==> src/rtl/fc_snapshot_pkg.sv <==
// Shared constants for the frequency-counter snapshot queue: register map,
// STATUS bit layout and field widths.
package fc_snapshot_pkg;

  localparam logic [7:0] OFF_STATUS  = 8'h00;
  localparam logic [7:0] OFF_REF_SYS = 8'h04;
  localparam logic [7:0] OFF_SIG     = 8'h08;
  localparam logic [7:0] OFF_SIG_SYS = 8'h0C;
  localparam logic [7:0] OFF_EPOCH   = 8'h10;
  localparam logic [7:0] OFF_CTRL    = 8'h14;
  localparam logic [7:0] OFF_TSTAMP  = 8'h18;

  localparam int ST_EMPTY_BIT = 8;
  localparam int ST_FULL_BIT  = 9;
  localparam int ST_OVF_BIT   = 10;
  localparam int ST_DROP_LSB  = 16;

  localparam int EPOCH_BITS = 8;
  localparam int DROP_BITS  = 8;

  function automatic logic [31:0] pack_status(input logic [4:0] count, input logic empty,
                                              input logic full, input logic ovf,
                                              input logic [DROP_BITS-1:0] drop);
    logic [31:0] s;
    s = 32'd0;
    s[4:0] = count;
    s[ST_EMPTY_BIT] = empty;
    s[ST_FULL_BIT] = full;
    s[ST_OVF_BIT] = ovf;
    s[ST_DROP_LSB +: DROP_BITS] = drop;
    return s;
  endfunction

endpackage

==> src/rtl/fc_snapshot_fifo.sv <==
// Synchronous FIFO with flush; a push is accepted while full when a pop
// retires the head in the same cycle, and a pop on empty is ignored.
module fc_snapshot_fifo #(
  parameter int DEPTH = 4,
  parameter int WIDTH = 104
) (
  input  logic             clk,
  input  logic             reset,
  input  logic             flush,
  input  logic             push,
  input  logic             pop,
  input  logic [WIDTH-1:0] din,
  output logic [4:0]       count,
  output logic             full,
  output logic             empty,
  output logic [WIDTH-1:0] head
);

  localparam int PW = $clog2(DEPTH);

  logic [WIDTH-1:0] mem_r [DEPTH];
  logic [PW-1:0]    wr_ptr_r;
  logic [PW-1:0]    rd_ptr_r;
  logic [4:0]       count_r;
  logic             push_ok_s;
  logic             pop_ok_s;

  assign full      = (count_r == 5'(DEPTH));
  assign empty     = (count_r == 5'd0);
  assign count     = count_r;
  assign head      = mem_r[rd_ptr_r];
  assign pop_ok_s  = pop && !empty;
  assign push_ok_s = push && (!full || pop_ok_s);

  // Pointer and occupancy bookkeeping.
  always_ff @(posedge clk) begin
    if (reset || flush) begin
      wr_ptr_r <= '0;
      rd_ptr_r <= '0;
      count_r  <= 5'd0;
    end else begin
      if (push_ok_s) wr_ptr_r <= wr_ptr_r + PW'(1);
      if (pop_ok_s) rd_ptr_r <= rd_ptr_r + PW'(1);
      case ({push_ok_s, pop_ok_s})
        2'b10:   count_r <= count_r + 5'd1;
        2'b01:   count_r <= count_r - 5'd1;
        default: count_r <= count_r;
      endcase
    end
  end

  // Entry storage; contents are qualified by the pointers, so no reset.
  always_ff @(posedge clk) begin
    if (push_ok_s && !flush) mem_r[wr_ptr_r] <= din;
  end

endmodule

==> src/rtl/fc_snapshot_queue.sv <==
// Snapshot queue between the frequency counter and the picosoc iomem bus.
// Optional macro FC_QUEUE_TIMESTAMP_EN adds a per-entry cycle timestamp at 0x18.
module fc_snapshot_queue
  import fc_snapshot_pkg::*;
#(
  parameter int          DEPTH     = 4,
  parameter int          CNT_BITS  = 32,
  parameter logic [31:0] BASE_ADDR = 32'h0300_0100
) (
  input  logic                clk,
  input  logic                reset,
  input  logic                cap_pulse,
  input  logic [CNT_BITS-1:0] ref_sys_cnt,
  input  logic [CNT_BITS-1:0] sig_cnt,
  input  logic [CNT_BITS-1:0] sig_sys_cnt,
  input  logic                iomem_valid,
  output logic                iomem_ready,
  input  logic [3:0]          iomem_wstrb,
  input  logic [31:0]         iomem_addr,
  input  logic [31:0]         iomem_wdata,
  output logic [31:0]         iomem_rdata,
  output logic                irq
);

  localparam int DATA_BITS = 3 * CNT_BITS + EPOCH_BITS;
`ifdef FC_QUEUE_TIMESTAMP_EN
  localparam int ENTRY_BITS = DATA_BITS + 32;
`else
  localparam int ENTRY_BITS = DATA_BITS;
`endif

  logic                  enable_r;
  logic                  overflow_r;
  logic [DROP_BITS-1:0]  drop_cnt_r;
  logic [EPOCH_BITS-1:0] epoch_r;
  logic [EPOCH_BITS-1:0] epoch_next_s;
  logic                  dec_s, wr_s, clear_s, pop_s, cap_s, drop_s, ctrl_wr_s;
  logic [7:0]            off_s;
  logic [4:0]            count_s;
  logic                  full_s, empty_s;
  logic [ENTRY_BITS-1:0] din_s, head_s, head_m_s;
  logic [31:0]           rd_s;
  logic                  unused_bits;

  assign off_s        = iomem_addr[7:0];
  assign dec_s        = iomem_valid && !iomem_ready && (iomem_addr[31:8] == BASE_ADDR[31:8]);
  assign wr_s         = dec_s && (iomem_wstrb != 4'd0);
  assign ctrl_wr_s    = wr_s && (off_s == OFF_CTRL);
  assign clear_s      = ctrl_wr_s && iomem_wdata[1];
  assign pop_s        = wr_s && (off_s == OFF_EPOCH);
  assign cap_s        = cap_pulse && enable_r && !clear_s;
  // A pop on a full FIFO always succeeds, so it makes room for the capture.
  assign drop_s       = cap_s && full_s && !pop_s;
  assign epoch_next_s = epoch_r + 8'd1;
  assign head_m_s     = empty_s ? '0 : head_s;
  assign unused_bits  = &{1'b0, iomem_wdata[31:2]};

`ifdef FC_QUEUE_TIMESTAMP_EN
  logic [31:0] tstamp_r;

  // Free-running cycle counter sampled into each captured entry.
  always_ff @(posedge clk) begin
    if (reset) tstamp_r <= 32'd0;
    else       tstamp_r <= tstamp_r + 32'd1;
  end

  assign din_s = {tstamp_r, epoch_next_s, sig_sys_cnt, sig_cnt, ref_sys_cnt};
`else
  assign din_s = {epoch_next_s, sig_sys_cnt, sig_cnt, ref_sys_cnt};
`endif

  fc_snapshot_fifo #(
    .DEPTH (DEPTH),
    .WIDTH (ENTRY_BITS)
  ) u_fifo (
    .clk   (clk),
    .reset (reset),
    .flush (clear_s),
    .push  (cap_s),
    .pop   (pop_s),
    .din   (din_s),
    .count (count_s),
    .full  (full_s),
    .empty (empty_s),
    .head  (head_s)
  );

  // Register read mux; head fields are zero-extended and read 0 when empty.
  always_comb begin
    rd_s = 32'd0;
    case (off_s)
      OFF_STATUS:  rd_s = pack_status(count_s, empty_s, full_s, overflow_r, drop_cnt_r);
      OFF_REF_SYS: rd_s = 32'(head_m_s[CNT_BITS-1:0]);
      OFF_SIG:     rd_s = 32'(head_m_s[2*CNT_BITS-1:CNT_BITS]);
      OFF_SIG_SYS: rd_s = 32'(head_m_s[3*CNT_BITS-1:2*CNT_BITS]);
      OFF_EPOCH:   rd_s = 32'(head_m_s[DATA_BITS-1:3*CNT_BITS]);
      OFF_CTRL:    rd_s = {31'd0, enable_r};
`ifdef FC_QUEUE_TIMESTAMP_EN
      OFF_TSTAMP:  rd_s = head_m_s[ENTRY_BITS-1:DATA_BITS];
`endif
      default:     rd_s = 32'd0;
    endcase
  end

  // Control, epoch and drop accounting; clear wins over a same-cycle capture.
  always_ff @(posedge clk) begin
    if (reset) begin
      enable_r   <= 1'b0;
      overflow_r <= 1'b0;
      drop_cnt_r <= 8'd0;
      epoch_r    <= 8'd0;
    end else if (clear_s) begin
      enable_r   <= iomem_wdata[0];
      overflow_r <= 1'b0;
      drop_cnt_r <= 8'd0;
      epoch_r    <= 8'd0;
    end else begin
      if (ctrl_wr_s) enable_r <= iomem_wdata[0];
      if (cap_s) epoch_r <= epoch_next_s;
      if (drop_s) begin
        overflow_r <= 1'b1;
        if (drop_cnt_r != 8'hFF) drop_cnt_r <= drop_cnt_r + 8'd1;
      end
    end
  end

  // Bus response and interrupt level.
  always_ff @(posedge clk) begin
    if (reset) begin
      iomem_ready <= 1'b0;
      iomem_rdata <= 32'd0;
      irq         <= 1'b0;
    end else begin
      iomem_ready <= dec_s;
      if (dec_s) iomem_rdata <= rd_s;
      irq <= enable_r && !empty_s;
    end
  end

endmodule

==> config.mk <==
export PLATFORM = asap7
export DESIGN_NAME = fc_snapshot_queue
export DESIGN_NICKNAME = d
export VERILOG_FILES = /design/src/rtl/fc_snapshot_pkg.sv /design/src/rtl/fc_snapshot_fifo.sv /design/src/rtl/fc_snapshot_queue.sv
export SDC_FILE = /design/constraint.sdc
export NUM_CORES = 1
export LEC_CHECK = 0
export BUFFER_PORTS_ARGS = -buffer_cell BUFx2_ASAP7_75t_R
export CORE_UTILIZATION = 60
export CORNER = WC
export DETAILED_ROUTE_END_ITERATION = 10
export GPL_TIMING_DRIVEN = 0
export HOLD_SLACK_MARGIN = 10.0
export PLACE_DENSITY = 0.82
export SLEW_MARGIN = 20
export SYNTH_ARGS = -nofsm -noshare
export SYNTH_HDL_FRONTEND = slang
export SYNTH_SLANG_ARGS = --single-unit
==> constraint.sdc <==
# times in ps, capacitances in fF
create_clock -name clk -period 1140 [get_ports clk]
set_clock_uncertainty 15 [all_clocks]
set_input_delay 228 -clock clk [delete_from_list [all_inputs] [get_ports clk]]
set_output_delay 228 -clock clk [all_outputs]
set_load 1 [all_outputs]
==> run_results.csv, run 1 <==
group,metric,value,unit
critical_path,max_stage_delay,74,ps
route,post_dr_wirelength_cell,2.99,um
critical_path,crit_arrival,981,ps
critical_path,critPathMaxFanout,10,
timing,min_period_over_period,75.9,%
timing,timing.fmax,1.16,GHz
critical_path,critPathCaptureType,"flip-flop",
synth,synth_top_cells_by_area,"DFFHQNx1_ASAP7_75t_R, AO21x1_ASAP7_75t_R, NOR2x1_ASAP7_75t_R",
route,dr_vias,24700,
route,drt_first_pass_iters,4,
route,m2_length,2.84,mm
clocking,clk_latency_worst_skew_pair,145,ps
global_routing,wire_length_of_the_first_global_routing_pass,12.7,mm
synth,post_synth_instance_area,321,um^2
pwr,seq_power_share,54.7,%
pwr,swShare,20.6,%
clocking,cts.repair_timing.setup_buffer_count,0,
placed_design,pre_cts_setup_slack,149,ps
route,wl_m4,1.60,mm
route,remaining_drc_errors,0,
pwr,clock_power_share,42.7,%
global_routing,grtUsageTotal,16.3,%
synth,synth_seq_cells,479,
clocking,post_cts_hold_buffer_count,0,
layout,nFillCells,2730,
synth,synth-main-ff-cell,"DFFHQNx1_ASAP7_75t_R",
floorplan,chipHeight,25.1,um
pwr,p_leak,5240,nW
floorplan,starting_density_of_the_core,60.6,%
clocking,cts_inserted_buffers,26,
pwr,power-per-cell-area,2050,nW/um^2
layout,multi_input_comb_area,154,um^2
synth,yosysWarningCount,1,
layout,layout-area-overhead-vs-synth,9.14,%
route,drt.antenna.violating_nets,0,
critical_path,critPathMostFrequentCell,"BUFx2_ASAP7_75t_R",
synth,syn_area_per_cell,0.124,um^2
worst_hold_path,min_path_type,"flip-flop to flip-flop",
placed_design,gp_congestion,0.670,
timing,rsz_0062_raised_after_global_routing,"no",
pwr,power.net_switching,0.148,mW
synth,synthAdderAreaFrac,0.127,%
floorplan,die_x,25.1,um
pwr,ir_worst_vdd,1.02,mV
pwr,combinational_group_share_of_total_power,2.6,%
layout,insertedDiodeCount,0,
layout,most-common-layout-cells,"AO21x1_ASAP7_75t_R, DFFHQNx1_ASAP7_75t_R, BUFx2_ASAP7_75t_R, NOR2x1_ASAP7_75t_R, INVx1_ASAP7_75t_R",
timing,slew-limit-headroom,47.8,%
critical_path,setup.worst_path.class,"input pin to flip-flop",
layout,mostFrequentLayoutCell,"AO21x1_ASAP7_75t_R",
floorplan,floorplan.rows,85,
placed_design,placement.io_buffers,170,
clocking,clkSinkCount,479,
floorplan,boundaryPins,202,
clocking,cts_repair_resize_count,0,
synth,post_synth_and_or_nand_nor_area_fraction,21.8,%
timing,worst_pin_slew,167,ps
synth,async_flop_share,0,%
global_routing,grt_max_degree,26,
clocking,cts_root_buffer,"BUFx8_ASAP7_75t_R",
synth,post_synth_xor_area_fraction,0.700,%
pwr,power_report.internal_total,0.566,mW
timing,final_period_minus_worst_setup_slack,866,ps
critical_path,critical_path.cell_chain,"BUFx2 -> OR3x1 -> NOR2x1 -> AND3x1 -> AO21x1 -> BUFx2 -> AND4x1 -> FAx1 -> INVx1 -> FAx1 -> INVx1 -> AO21x1 -> OA211x2 -> BUFx2",
timing,finalSetupViolations,0,
synth,compound_gate_portion_of_the_synthesized_area,25.3,%
layout,post_route_cells_drive_above_1_share,32.1,%
route,m3WireLength,4.16,mm
layout,final_net_count,2945,
timing,finalHoldViolCount,0,
timing,finalSetupTns,0,ps
synth,main_combinational_cell_family_by_area_after_synthesis,"compound AO/OA/AOI/OAI gates",
run,timing.max_cap.violations,0,
clocking,clk_pin_slew,26,ps
clocking,htree_levels,1,
route,uppermost_metal_layer_occupied_by_signal_nets,"M7",
timing,drv_slew,0,
synth,synth_area_leader_cell,"DFFHQNx1_ASAP7_75t_R",
floorplan,core-area,529,um^2
clocking,clockBufferDepth,3,
global_routing,grt_overflow,0,
synth,synthDominantCellAreaShare,43.6,%
route,drt-vias-per-instance,8.32,
critical_path,timing.critical_path.slowest_stage_cell,"AND4x1_ASAP7_75t_R",
synth,yosysSeqAreaShare,43.6,%
route,drt_first_iter_violations,633,
timing,setup_ws,274,ps
floorplan,die_outline_area,631,um^2
layout,sequential_cell_area,140,um^2
synth,postSynthCellCount,2577,
global_routing,grt_pass1_vias,21700,
critical_path,cp.required,1255,ps
synth,synth_fp_nets,2747,
critical_path,crit_path_start_kind,"input pin",
placed_design,post-dp-hpwl,6.47,mm
run_status,status,"finished clean",
clocking,tritoncts,"done",
synth,synth_cell_types,33,
route,drt-total-wl,8.86,mm
[kinds of logic (layout without fill, tap and decap cells)]
kind of cell	Yosys count	in the layout
AND/OR/NAND/NOR	788	788
adder cells (fa/ha/maj)	2	2
XOR/XNOR	14	14
AO/OA/AOI/OAI	821	821
buffers and inverters	473	691
flip-flops	479	479
[cell usage after synthesis, types with 6 or more instances]
library cell,number
OAI21x1_ASAP7_75t_R,7
NOR2x1_ASAP7_75t_R,292
OA222x2_ASAP7_75t_R,10
INVx1_ASAP7_75t_R,283
XOR2x2_ASAP7_75t_R,7
OA211x2_ASAP7_75t_R,147
BUFx6f_ASAP7_75t_R,7
BUFx2_ASAP7_75t_R,160
AO222x2_ASAP7_75t_R,23
XNOR2x2_ASAP7_75t_R,7
DFFHQNx1_ASAP7_75t_R,479
OR2x2_ASAP7_75t_R,9
AND4x1_ASAP7_75t_R,15
AO22x1_ASAP7_75t_R,16
BUFx3_ASAP7_75t_R,18
AOI21x1_ASAP7_75t_R,7
AO21x1_ASAP7_75t_R,560
OA21x2_ASAP7_75t_R,46
AND3x1_ASAP7_75t_R,18
NAND2x1_ASAP7_75t_R,161
OR4x1_ASAP7_75t_R,25
AND2x2_ASAP7_75t_R,240
OR5x1_ASAP7_75t_R,6
OR3x1_ASAP7_75t_R,17
[state kept, by name, summed over array words and instances, names as in the netlist, named ones only]
signal and cells:
epoch_r 8, enable_r 1, iomem_rdata 32, u_fifo.count 5
drop_cnt_r 8, iomem_ready 1, u_fifo.wr_ptr_r 2, u_fifo.rd_ptr_r 2
u_fifo.mem_r 416, overflow_r 1, irq 1
[power groups by stage]
stage	Sequential [mW]	Combinational (mW)	Clock (mW)
after CTS	0.393	0.0186	0.304
after global routing	0.393	0.0194	0.315
after global placement	0.407	0.0184	0
after floorplan	0.407	0.00709	0
final	0.393	0.0189	0.307
after detailed placement	0.407	0.0185	0
[worst paths after layout]
path | start | end | slack, ps | cells after the start
setup / recovery | iomem_addr[3] | u_fifo.count[2] | 274 | 14
hold reg to reg | enable_r | irq | 62 | 2
hold / removal | enable_r | irq | 62 | 2
setup reg to reg | iomem_ready | u_fifo.count[2] | 380 | 13
[critical path: cells and delay by family]
family / cells / cell delay, ps
simple gates: 4 / 282
buf+inv: 5 / 186
compound gates: 3 / 159
fa+ha+maj: 2 / 121
[routing by layer]
layer  global-route usage [%]  vias to the layer above
M7                      0.484                        -
M6                      0.336                       17
M5                       2.47                       32
M4                       6.29                      274
M3                       33.0                     2295
M2                       37.0                    13200
M1                          -                     8896
[through the flow]
| step | power [mW] | util, % | hold slack, ps | std cells | cell area [um^2] |
|---|---|---|---|---|---|
| CTS | 0.716 | 66.1 | 58.7 | 2965 | 350 |
| global placement | 0.425 | 63.9 | 65.3 | 2917 | 338 |
| finish | 0.719 | 66.1 | 62.3 | 2965 | 350 |
| global route | 0.727 | 66.1 | 63.7 | 2965 | 350 |
| floorplan | 0.414 | - | 61.3 | 2577 | 321 |
| detailed placement | 0.425 | 63.9 | 65.2 | 2917 | 338 |
[cell type report]
class                   instances  area share, %
repair buffers                170           3.54
flip-flops and latches        479           39.9
plain buffers                 190           4.24
inverters                     283           3.54
clock inverters                 6          0.154
clock buffers                  42           3.26
multi-input cells            1625           43.9
well taps                     170           1.42
Power figures use the tool's default switching activity.
==> run 2: changes to the inputs <==
Settings changed: CORE_UTILIZATION 60 to 54, PLACE_DENSITY 0.82 to 0.78.
Clock period 1140 ps to 790 ps, I/O delays scaled along.
==> run_results.csv, run 2 (synthesis gave the netlist of run 1 again) <==
group,metric,value,unit
clocking,cts.repair_timing.setup_buffer_count,0,
layout,final_net_count,2946,
route,dr_vias,24500,
timing,drv_slew,0,
critical_path,crit_arrival,896,ps
route,drt_first_pass_iters,4,
critical_path,critPathMaxFanout,10,
critical_path,worstReg2RegStart,"iomem_ready",
critical_path,timing.rr.end,"u_fifo.count[2]",
floorplan,floorplan.rows,89,
layout,top_register_by_number_of_flip_flops,"u_fifo.mem_r",
floorplan,chipHeight,26.4,um
placed_design,placement.io_buffers,170,
global_routing,grt_overflow,0,
pwr,power-per-cell-area,2910,nW/um^2
clocking,post_cts_hold_buffer_count,0,
pwr,p_leak,5220,nW
global_routing,grt_pass1_vias,21600,
clocking,clockBufferDepth,3,
route,drt-vias-per-instance,8.26,
layout,most-common-layout-cells,"AO21x1_ASAP7_75t_R, DFFHQNx1_ASAP7_75t_R, BUFx2_ASAP7_75t_R, NOR2x1_ASAP7_75t_R, INVx1_ASAP7_75t_R",
placed_design,post-dp-hpwl,6.60,mm
pwr,finalPower,1.02,mW
worst_hold_path,min_path_type,"input pin to flip-flop",
layout,finish.cell_count_without_fillers,2971,
critical_path,crit_path_start_kind,"input pin",
clocking,htree_levels,1,
layout,layout-area-overhead-vs-synth,9.08,%
placed_design,post-place-cells,2925,
timing,worst_pin_slew,168,ps
clocking,clkSinkCount,479,
clocking,cts_inserted_buffers,27,
pwr,ir_worst_vdd,1.50,mV
timing,finalHoldViolCount,0,
critical_path,critical_path.cell_chain,"BUFx2 -> NOR3x1 -> AND3x1 -> AND3x1 -> AO21x1 -> BUFx6f -> AND4x1 -> FAx1 -> INVx1 -> FAx1 -> INVx1 -> AO21x1 -> OA211x2 -> BUFx2",
floorplan,die_x,26.4,um
global_routing,grtUsageTotal,15.0,%
layout,layout_top_registers,"u_fifo.mem_r (416), iomem_rdata (32)",
clocking,cts_repair_resize_count,0,
worst_hold_path,worst_hold_path.endpoint,"u_fifo.mem_r[2][29]",
critical_path,critPathTopFamily,"simple AND/OR/NAND/NOR gates",
floorplan,boundaryPins,202,
timing,finalSetupViolations,0,
timing,final_period_minus_worst_setup_slack,784,ps
route,remaining_drc_errors,0,
route,drt-total-wl,8.95,mm
global_routing,wire_length_of_the_first_global_routing_pass,12.9,mm
critical_path,setup.worst_path.class,"input pin to flip-flop",
layout,post_route_cells_drive_above_1_share,32.1,%
global_routing,grt_max_degree,24,
layout,mostFrequentLayoutCell,"AO21x1_ASAP7_75t_R",
worst_hold_path,whs_path_depth,2,
timing,min_period_over_period,99.2,%
clocking,clk_pin_slew,24,ps
critical_path,timing.critical_path.slowest_stage_cell,"FAx1_ASAP7_75t_R",
critical_path,worst_r2r_path_cells,13,
route,m2_length,2.93,mm
critical_path,cp_num_buf_inv,5,
run_status,status,"finished clean",
placed_design,pre_cts_setup_slack,-93.2,ps
placed_design,gp_congestion,0.643,
clocking,clk_latency_worst_skew_pair,142,ps
clocking,tritoncts,"done",
floorplan,core-area,584,um^2
timing,rsz_0062_raised_after_global_routing,"no",
worst_hold_path,hold_start,"ref_sys_cnt[29]",
timing,slew-limit-headroom,47.4,%
timing,timing.fmax,1.28,GHz
route,post_dr_wirelength_cell,3.01,um
route,wl_m4,1.57,mm
route,m3WireLength,4.14,mm
clocking,cts_root_buffer,"BUFx8_ASAP7_75t_R",
timing,setup_ws,6.12,ps
critical_path,setup.reg_to_reg.worst_slack,28,ps
route,drt.antenna.violating_nets,0,
critical_path,max_stage_delay,80,ps
route,drt_first_iter_violations,711,
run,timing.max_cap.violations,0,
timing,finalSetupTns,0,ps
floorplan,die_outline_area,695,um^2
floorplan,starting_density_of_the_core,54.9,%
critical_path,cp.required,902,ps
layout,insertedDiodeCount,0,
layout,largest_register_ff_count,416,
critical_path,critPathCaptureType,"flip-flop",
-- run 2: area by class of cell --
class                           count  area, um^2
Sequential cell                   479         140
Fill cell                        3015         234
Buffer                            190        14.9
Tap cell                          178        5.19
Clock buffer                       42        10.9
Clock inverter                      4       0.539
Timing Repair Buffer              170        12.4
Multi-Input combinational cell   1625         154
Inverter                          283        12.4
-- run 2: power by group --
group	internal, mW	switching, mW	leakage, nW	total [mW]
clock network	0.227	0.197	238	0.425
logic	0.00928	0.0129	3610	0.0258
registers	0.565	0.000282	1370	0.567
-- run 2: metal layers --
| metal | vias up | track usage [%] | part of all wire (%) |
|---|---|---|---|
| M4 | 266 | 5.47 | 18 |
| M6 | 4 | 0.187 | 0.30 |
| M7 | - | 0.112 | 0.067 |
| M3 | 2208 | 30.1 | 46 |
| M2 | 13100 | 34.6 | 33 |
| M1 | 8895 | - | - |
| M5 | 20 | 2.71 | 3.0 |
-- run 2: stage by stage --
step	cell area [um^2]	hold WS [ps]	utilization, %
finish	350	37.8	59.9
detailed placement	338	66.6	57.9
floorplan	321	61.3	-
global placement	338	64.4	57.9
CTS	350	33.9	59.9
global route	350	32.0	59.9
-- run 2: how the worst max path moves through the flow --
stage	slack, ps	endpoint	from	depth (start not counted)
after global routing	9	u_fifo.count[2]	iomem_addr[5]	14
after detailed placement	-93	u_fifo.count[2]	iomem_addr[5]	14
final	6	u_fifo.count[2]	iomem_addr[5]	14
after CTS	29	u_fifo.count[2]	iomem_addr[5]	14
after global placement	-80	u_fifo.count[2]	iomem_addr[5]	14
after floorplan	4	u_fifo.count[2]	iomem_addr[23]	14
